File: config.mk
export PLATFORM = ihp-sg13g2
export DESIGN_NAME = pio_n_in
export DESIGN_NICKNAME = d
export VERILOG_FILES = /design/src/rtl/pio_n_in.sv
export SDC_FILE = /design/constraint.sdc
export NUM_CORES = 1
export LEC_CHECK = 0
export BUFFER_PORTS_ARGS = -buffer_cell sg13g2_buf_2
export CAP_MARGIN = 15
export CORE_MARGIN = 20
export CORE_UTILIZATION = 60
export DETAILED_ROUTE_END_ITERATION = 7
export GPL_ROUTABILITY_DRIVEN = 0
export PLACE_DENSITY = 0.89
export SLEW_MARGIN = 5
export SYNTH_ARGS = -nofsm -noshare
export SYNTH_HDL_FRONTEND = slang
export SYNTH_SLANG_ARGS = --single-unit
export TNS_END_PERCENT = 20
File: constraint.sdc
create_clock -name clk -period 1.2 [get_ports clk]
set_input_delay 0.06 -clock clk [delete_from_list [all_inputs] [get_ports clk]]
set_output_delay 0.06 -clock clk [all_outputs]
set_load 0.02 [all_outputs]
File: src/rtl/pio_n_in.sv
// Avalon-MM input PIO: synchronizes an external bus, latches per-bit edges
// in a write-1-to-clear capture register and raises a masked level interrupt.
module pio_n_in #(
  parameter int bus_width = 32,
  parameter int edge_type = 0
) (
  input  logic                 clk,
  input  logic                 reset_n,
  input  logic [1:0]           avs_s0_address,
  input  logic                 avs_s0_read,
  output logic [bus_width-1:0] avs_s0_readdata,
  input  logic                 avs_s0_write,
  input  logic [bus_width-1:0] avs_s0_writedata,
  input  logic [bus_width-1:0] pio_in,
  output logic                 irq
);

  logic [bus_width-1:0] sync1;
  logic [bus_width-1:0] sync2;
  logic [bus_width-1:0] prev;
  logic [bus_width-1:0] mask;
  logic [bus_width-1:0] capture;
  logic [1:0]           settle;
  logic [bus_width-1:0] det;
  logic [bus_width-1:0] clr;
  logic [bus_width-1:0] rd_sel;

  // Edge detection stays off until the zero-initialized chain has filled with real samples.
  always_comb begin
    det = '0;
    if (settle == 2'd3) begin
      case (edge_type)
        0:       det = sync2 & ~prev;
        1:       det = ~sync2 & prev;
        default: det = sync2 ^ prev;
      endcase
    end
  end

  always_comb begin
    clr = '0;
    if (avs_s0_write && (avs_s0_address == 2'd3)) begin
      clr = avs_s0_writedata;
    end
  end

  always_comb begin
    case (avs_s0_address)
      2'd0:    rd_sel = sync2;
      2'd2:    rd_sel = mask;
      2'd3:    rd_sel = capture;
      default: rd_sel = '0;
    endcase
  end

  always_ff @(posedge clk or negedge reset_n) begin
    if (!reset_n) begin
      sync1           <= '0;
      sync2           <= '0;
      prev            <= '0;
      mask            <= '0;
      capture         <= '0;
      settle          <= 2'd0;
      avs_s0_readdata <= '0;
    end else begin
      sync1 <= pio_in;
      sync2 <= sync1;
      prev  <= sync2;
      if (settle != 2'd3) begin
        settle <= settle + 2'd1;
      end
      // A new edge on a bit being cleared in the same cycle keeps the bit set.
      capture <= (capture & ~clr) | det;
      if (avs_s0_write && (avs_s0_address == 2'd2)) begin
        mask <= avs_s0_writedata;
      end
      if (avs_s0_read) begin
        avs_s0_readdata <= rd_sel;
      end
    end
  end

  assign irq = |(capture & mask);

endmodule

Word-level counts from Yosys, hierarchy flattened
Index checks and enable logic that the tools add are counted.
{"block": "totals", "mem_bits_ro": 0, "word_cells": 25, "regBits": 194, "latch_bits": 0, "memories": 0, "mem_bits_rw": 0}
{"block": "classes", "n_addsub": 1, "mul": 0, "shift": 0, "bitwise_logic": 6, "muxes": 3, "div_mod_pow": 0, "n_eq_ne": 4, "reduce_logical": 4, "magnitude_cmp": 0}
{"op": "$and 32x32->32", "n": 3}
{"op": "$pmux 32 s3", "n": 1}
{"op": "$mux 32", "n": 2}
{"op": "$not 32->32", "n": 2}
{"op": "$or 32x32->32", "n": 1}
{"op": "$reduce_or 32->1", "n": 1}
{"op": "$eq 2x2->1 const B", "n": 3}
{"op": "$add 2x1->2 const B", "n": 1}
{"op": "$logic_and 1x1->1", "n": 2}
{"op": "$logic_not 2->1", "n": 1}
{"op": "$ne 2x2->1 const B", "n": 1}

Depth between registers and ports, before layout
Gate-level depths: netlist of run 1.
{"block": "logic_depth", "word_depth": 6, "mapped_depth": 6, "mapped_depth_nobuf": 3}

Least setup slack after synthesis of run 1
No wires, ideal clock.
{"block": "synth_path", "path_kind": "register to output", "startpoint": "register mask[24]", "endpoint": "output irq", "t_required_ns": 1.140, "path_stages_with_launch": 4, "arrival_ns": 0.636, "path_buffers": 0, "slack_ns": 0.504, "cell_sequence": "dfrbpq_1 a22oi_1 nand4_1 or4_1"}
{"block": "synth_via", "elab_chain_cells": 2}
{"element": "start, declared", "line_no": "21", "text": "logic [bus_width-1:0] mask;"}
{"element": "start signal, assigned", "line_no": "75", "text": "mask <= avs_s0_writedata;"}
{"element": "$and 32x32->32", "line_no": "83", "text": "assign irq = |(capture & mask);"}
{"element": "$reduce_or 32->1", "line_no": "83"}
{"element": "end, declared", "line_no": "15", "text": "output logic irq"}
No other way between the ends.

Worst setup path in the final report of run 1
{"block": "layout_path", "startpoint": "register capture[27]", "endpoint": "output irq"}
{"block": "layout_via", "elab_chain_cells": 2}
{"element": "start, declared", "line_no": "22", "text": "logic [bus_width-1:0] capture;"}
{"element": "start signal, assigned", "line_no": "73", "text": "capture <= (capture & ~clr) | det;"}
{"element": "$and 32x32->32", "line_no": "83"}
{"element": "$reduce_or 32->1", "line_no": "83"}
No other way between the ends.

==> results by group, run 1 <==
Status
  – Status: finished with violations
  – Failing checks: max-fanout violations, negative setup slack

Routing
  – Metal2 WL: 16,000 um
  – Final WL: 29,700 um
  – Drt first pass iters: 5
  – Initial DRC count: between 400 and 500
  – ANT nets after route: 0
  – Drt via density: 6.84
  – Routed length on Metal3: approximately 12,000 um
  – DR WL Metal4: about 2000 um
  – Avg WL per Cell: 36.3 um
  – Vias post-DR: 5,586
  – DRC: 0

Clock tree
  – Worst skew pair latency: between 0.3 and 0.4 ns
  – CTS tree: done
  – Clock transition at path regs: 0.03 ns
  – Root Buffer: buf_8
  – Worst-case clock buffer depth: 3
  – Num CTS Buffers: 49
  – Total number of H-tree levels: 5
  – Sink Count: about 190

Worst setup path
  – Worst EP required: 1.14 ns
  – Crit path capture type: output pin
  – Reg2reg end: capture[25]
  – Setup CP Type: flip-flop to output pin
  – Reg2Reg Depth: 4
  – Worst-path fanout max: 3
  – Critical R2R Launch: settle[1]
  – Crit path launch type: flip-flop
  – Crit path DAT: 1.28 ns
  – Worst R2R Setup Slack: 0.21 ns

Global routing
  – Total grt overflow: 0
  – Initial antenna violation count: 0
  – First-pass GRT wire length: 44,400 um
  – Largest net degree at the start of global routing: 17
  – Total GRT Usage: approximately 11%
  – Vias in the first global route: 5,802

Die
  – DIE AREA: 35,700 sq um
  – Tap Count: 0
  – Core Area: 21,400 sq um
  – Die Wd: 189 um
  – I/O pin count: 103
  – Row count: 38
  – Initial Utilization: a little over 60%
  – Die Ht: approximately 190 um

Worst hold path
  – Hold worst-path end: mask[31]
  – HP Class: input pin to flip-flop
  – Hold path start: avs_s0_write
  – Worst Hold Depth: 3

Synth
  – Cell area after synthesis: 13,300 sq um
  – Post-synthesis simple-gate area fraction: 4.78%
  – Complex-gate fraction of the synthesized area: 10.5%
  – Yosys warns: 1
  – Synth unique cells: 20
  – Register bit count reported by yosys: 194
  – Register area share after synthesis: 71.4%
  – Syn Inst Count: approximately 540
  – Post-synthesis xor/xnor area fraction: 0%
  – Synth Net Count: 609
  – Post-synthesis mux area share: 8.72%
  – Avg Inst Size Synth: between 20 and 25 sq um
  – Largest family of logic cells by synthesized area: compound AO/OA/AOI/OAI gates

Timing
  – Rel. slew slack: 83.9%
  – Fin Clk Skew: 0.00852 ns
  – RSZ-0062 raised after global routing: yes
  – Max-fanout violation count: 1
  – Final worst setup slack: -0.141 ns
  – Final Hold Vio Count: 0
  – Part of the cycle the worst path needs: 112%
  – Worst slew pin tran: between 0.4 and 0.5 ns
  – Min cycle time layout: 1.34 ns
  – Max Clk Rate: approximately 750 MHz
  – Slew Limit Fails: 0
  – Finish-stage setup viols: 1

Finish
  – Antenna cells: 0
  – Final Net Count: 887
  – Share of layout cells above drive strength 1: ~22%
  – Area Overhead vs Synth: 29.3%
  – FILL cells: 646
  – Fin cells: around 800
  – Final Cell Area: 17,200 sq um

Job
  – Max Cap Viol: 0

Power and ir drop
  – Leakage power: 448 nW
  – Power per Cell Area: 969 nW/um^2
  – Worst VDD drop: roughly 10 mV

Placed design
  – Port-buffer cells: 102
  – Placed insts: 695
  – Post-DP HPWL: between 15,000 and 20,000 um
  – Placed instance area: roughly 15,000 sq um
-- cells by family (layout without fill, tap and decap cells) --
logic type,count (synthesis),count (layout)
flip-flops,194,194
AO/OA/AOI/OAI,144,144
buffers and inverters,62,340
multiplexers,64,64
AND/OR/NAND/NOR,75,75
-- layer usage --
layer	global-route usage (%)	share of wire (%)
Metal5	0	0
Metal4	1.26	6.8
Metal2	29.6	54
Metal3	15.3	39
-- through the flow --
step	setup TNS (ns)	worst slack [ns]	hold WS, ns	total power (W)	util [%]
6_report	-0.141	-0.141	0.0772	0.0167	80.6
3_5_place_dp	0	0.173	0.151	0.0105	68.1
5_1_grt	-0.192	-0.192	0.0683	0.0171	80.6
2_1_floorplan	0	0.504	0.0922	0.00998	-
4_1_cts	-0.127	-0.127	0.0566	0.0165	80.5
3_3_place_gp	0	0.201	0.151	0.0104	68.1
-- power by group --
part           internal [W]  switching, W
registers           0.00917      0.000281
clock network       0.00396       0.00204
logic              0.000618      0.000608
total                0.0138       0.00293
-- placed cells by master, fill, tap and decap left out --
cell type      instances
a21oi_1               32
a22oi_1               48
and2_1                 1
and3_1                 1
buf_1                 66
buf_16                16
buf_2                110
buf_4                  7
buf_8                 39
dfrbpq_1             187
dfrbpq_2               7
dlygate4sd3_1         67
inv_1                 34
inv_2                  1
mux2_1                64
nand2_1                1
nand2b_1              33
nand3_1                1
nand4_1                4
nor2_1                32
o21ai_1               64
or2_1                  1
or4_1                  1
-- timing repair --
action,4_1_cts,5_1_grt
setup buffers,4,0
hold buffers,67,0
endpoints found under the setup margin,1,1
hold endpoints to repair,102,0
gates resized for setup,6,2
pin swaps,5,5
-- critical path: stages (launching register included) --
cell      delay, ns
dfrbpq_1       0.20
a22oi_1        0.17
nand4_1        0.17
or4_1          0.27
buf_8          0.11
-- worst max path at each step --
stage               cells after the start              start     endpoint
detailed placement                      5  avs_s0_address[1]   capture[9]
finish                                  4        capture[27]          irq
CTS                                     4           mask[25]          irq
global placement                        5  avs_s0_address[1]  capture[14]
global route                            4        capture[25]          irq
floorplan                               3           mask[24]          irq
-- final cells by class --
| type | instances | area (sq um) | area share [%] |
|---|---|---|---|
| Clock buffer | 49 | 1500 | 8.74 |
| Timing Repair Buffer | 256 | 2810 | 16.3 |
| Inverter | 33 | 181 | 1.05 |
| Sequential cell | 194 | 9520 | 55.3 |
| Multi-Input combinational cell | 283 | 3190 | 18.5 |
| Clock inverter | 2 | 10.9 | 0.0632 |
-- cells in the mapped netlist --
library cell	count	area, sq um
a21oi_1	32	290
inv_1	32	174
o21ai_1	64	581
and3_1	1	12.7
nand3_1	1	9.07
and2_1	1	9.07
nand4_1	4	43.5
inv_2	1	7.26
buf_4	4	58.1
or2_1	1	9.07
buf_2	1	9.07
or4_1	1	14.5
mux2_1	64	1160
a22oi_1	48	521
buf_8	12	283
nand2_1	1	7.26
nand2b_1	33	299
nor2_1	32	232
buf_1	12	87.1
dfrbpq_1	194	9500
-- sequential cells by signal (all words and copies together), names as in the netlist --
name and cells:
prev 32, settle 2, capture 32, sync2 32, avs_s0_readdata 32, sync1 32, mask 32
(Power assumes the default switching activity.)
==> inputs of run 2 (changes only) <==
--- a/config.mk
+++ b/config.mk
@@ -7,11 +7,14 @@
 export LEC_CHECK = 0
 export BUFFER_PORTS_ARGS = -buffer_cell sg13g2_buf_2
 export CAP_MARGIN = 15
+export CELL_PAD_IN_SITES_DETAIL_PLACEMENT = 0
+export CELL_PAD_IN_SITES_GLOBAL_PLACEMENT = 1
 export CORE_MARGIN = 20
-export CORE_UTILIZATION = 60
+export CORE_UTILIZATION = 51
 export DETAILED_ROUTE_END_ITERATION = 7
 export GPL_ROUTABILITY_DRIVEN = 0
 export PLACE_DENSITY = 0.89
+export RECOVER_POWER = 100
 export SLEW_MARGIN = 5
 export SYNTH_ARGS = -nofsm -noshare
 export SYNTH_HDL_FRONTEND = slang
==> run 2 against run 1 <==
  * The run still ends with max-fanout violations, negative setup slack unresolved
  * Sequential power about the same
  * Sequential share of layout area increased by 0.49 points
  * Highest routed layer unchanged
  * Non-clock buffer count increased by 5
  * Final cell count increased by 0.61%
  * Critical path depth unchanged
  * Clock power decreased by 2%
  * Maximum frequency increased by 2.5%
==> results by group, run 2 (synthesis results as in run 1) <==
Status
  – Status: finished with violations
  – Failing checks: max-fanout violations, negative setup slack

Timing
  – Rel. slew slack: 89.1% (+5.2 points)
  – Slew Limit Fails: 0 (unchanged)
  – Finish-stage setup viols: 31 (+30)
  – Worst slew pin tran: 0.273 ns (-0.129 ns)
  – Max-fanout violation count: 1 (unchanged)
  – Fin Clk Skew: 0.00511 ns (-0.00341 ns)
  – Final Hold Vio Count: 0 (unchanged)
  – Min cycle time layout: 1.31 ns (-0.0329 ns)
  – Hold_ws: 0.142 ns (+0.0646 ns)
  – Part of the cycle the worst path needs: 109% (-2.7 points)
  – Max Clk Rate: 764 MHz (+2.5%)
  – RSZ-0062 raised after global routing: yes
  – Final worst setup slack: -0.108 ns (+0.0329 ns)

Routing
  – DRC: 0 (unchanged)
  – Final WL: 25,900 um (-13%)
  – Avg WL per Cell: 31.5 um (-13%)
  – Initial DRC count: 265 (-40%)
  – Drt first pass iters: 4 (-1)
  – Vias post-DR: 5,221 (-6.5%)
  – ANT nets after route: 0 (unchanged)
  – Drt via density: 6.35 (-7.1%)

Power and ir drop
  – Leakage power: 692 nW (+55%)
  – Sequential power share: 57.3% (+0.6 points)
  – Internal power: 0.0137 W (-0.24%)
  – Clk pwr share: 35.7% (-0.3 points)
  – Psw: 0.00273 W (-6.7%)
  – Power per Cell Area: 963 nW/um^2 (-0.57%)
  – Combinational Power Share: 7.0% (-0.3 points)
  – Switching share of power: 16.6% (-0.95 points)
  – Worst VDD drop: 7.83 mV (-23%)

Clock tree
  – Num CTS Buffers: 49 (unchanged)
  – Worst skew pair latency: 0.37 ns (about the same)
  – Root Buffer: buf_8
  – Worst-case clock buffer depth: 3 (unchanged)
  – Clock transition at path regs: 0.03 ns (about the same)
  – CTS tree: done
  – Total number of H-tree levels: 5 (unchanged)
  – Sink Count: 194 (unchanged)

Global routing
  – Total grt overflow: 0 (unchanged)
  – First-pass GRT wire length: 39,600 um (-11%)
  – Largest net degree at the start of global routing: 17 (unchanged)
  – GR Util Metal2: 22.7% (-6.9 points)
  – GR peak layer: Metal2
  – Total GRT Usage: 8.70% (-2.4 points)
  – GR Layer Usage Metal3: 12.9% (-2.4 points)
  – Initial antenna violation count: 0 (unchanged)
  – GR Util Metal4: 0.221% (-1.0 points)
  – Vias in the first global route: 5,483 (-5.5%)

Worst setup path
  – Worst EP required: 1.14 ns (about the same)
  – Cell family with most CP delay: simple AND/OR/NAND/NOR gates
  – Worst-path fanout max: 3 (unchanged)
  – CP Buf/Inv Count: 1 (unchanged)
  – Setup CP Type: flip-flop to output pin
  – Crit path largest cell delay: 0.28 ns (about the same)
  – Crit path launch type: flip-flop
  – Crit path DAT: 1.25 ns (-0.03 ns)
  – Crit path capture type: output pin
  – Slowest-stage cell, CP: or4_1
  – Worst R2R Setup Slack: 0.20 ns (about the same)
  – CP cell instances: a22oi_1 -> nand4_1 -> or4_1 -> buf_8

Finish
  – Commonest non-fill, non-tap cell in the layout: dfrbpq_1
  – Final Cell Area: 17,100 sq um (-0.80%)
  – Area Overhead vs Synth: 28.3%
  – Final Net Count: 892 (+0.56%)
  – Reg area: 9520 sq um (about the same)
  – Multi-input gate area: 3190 sq um (unchanged)
  – FILL cells: 1,098 (+70%)
  – Most frequent cells in the layout: 183 x dfrbpq_1, 119 x buf_1, 71 x buf_2
  – Fin cells: 822 (+0.61%)
  – Fin util: 66.7% (-14 points)
  – Share of layout cells above drive strength 1: 16.3% (-5.7 points)
  – Antenna cells: 0 (unchanged)

Die
  – Row count: 42 (+11%)
  – Die Ht: 202 um (+6.7%)
  – Tap Count: 0 (unchanged)
  – Die Wd: 202 um (+6.7%)
  – Initial Utilization: 52.0% (-10 points)
  – DIE AREA: 40,600 sq um (+14%)
  – Core Area: 25,600 sq um (+20%)
  – I/O pin count: 103 (unchanged)

Placed design
  – Placement Setup Slack: 0.174 ns (+0.00169 ns)
  – Post-DP HPWL: 18,700 um (-0.74%)
  – Port-buffer cells: 102 (unchanged)
  – Placed insts: 697 (+0.29%)
  – Placed instance area: 14,600 sq um (+0.16%)

Worst hold path
  – HP Class: input pin to flip-flop

Job
  – Max Cap Viol: 0 (unchanged)
==> run 2: cell count changes in the layout (fill, tap and decap cells not counted), sizes merged <==
cell         before  now
buf             238  242
dlygate4sd3      67   68
==> run 2: worst paths after layout <==
| kind | cells past startpoint | from | endpoint |
|---|---|---|---|
| max | 4 | capture[8] | irq |
| min | 4 | avs_s0_address[1] | avs_s0_readdata[23] |
| max reg2reg | 4 | sync2[31] | avs_s0_readdata[31] |
| min reg2reg | 0 | sync1[8] | sync2[8] |
| max in group asynchronous | 6 | reset_n | mask[28] |
| min in group asynchronous | 2 | reset_n | sync1[8] |
==> run 2: what timing repair did <==
item	4_1_cts	5_1_grt
resized for setup	12	1
hold buffers	68	0
setup buffers	6	0
hold endpoints to repair	100	0
pin swaps	7	1
setup endpoints to repair	1	2
==> run 2: power groups by stage <==
stage | registers (W) | logic, W | clock network, W
global placement | 0.00945 | 0.00100 | 0
floorplan | 0.00946 | 0.000519 | 0
finish | 0.00943 | 0.00115 | 0.00588
global route | 0.00947 | 0.00125 | 0.00617
detailed placement | 0.00948 | 0.00103 | 0
CTS | 0.00943 | 0.00120 | 0.00590
==> run 2: layer usage <==
layer	vias to the layer above	routed length (um)
Metal5	-	0
Metal4	0	963
Metal1	2614	-
Metal2	2442	14300
Metal3	165	10700
==> run 2: tightest hold or removal path: cells and delay by family <==
kind / cells / cell delay (ns)
compound gates: 2 / 0.17
buf+inv: 1 / 0.10
mux: 1 / 0.11
==> run 2: cell type report <==
cell class | count | area share, %
sequential | 194 | 55.8
timing repair buffer | 261 | 15.6
clock inverter | 2 | 0.0637
clock buffer | 49 | 8.81
multi-input combinational | 283 | 18.7
inverter | 33 | 1.05
==> run 2: through the flow <==
step	TNS (ns)	total power, W
6_report	-1.92	0.0165
5_1_grt	-5.21	0.0169
4_1_cts	-0.133	0.0165
3_5_place_dp	0	0.0105
3_3_place_gp	0	0.0105
2_1_floorplan	0	0.00998
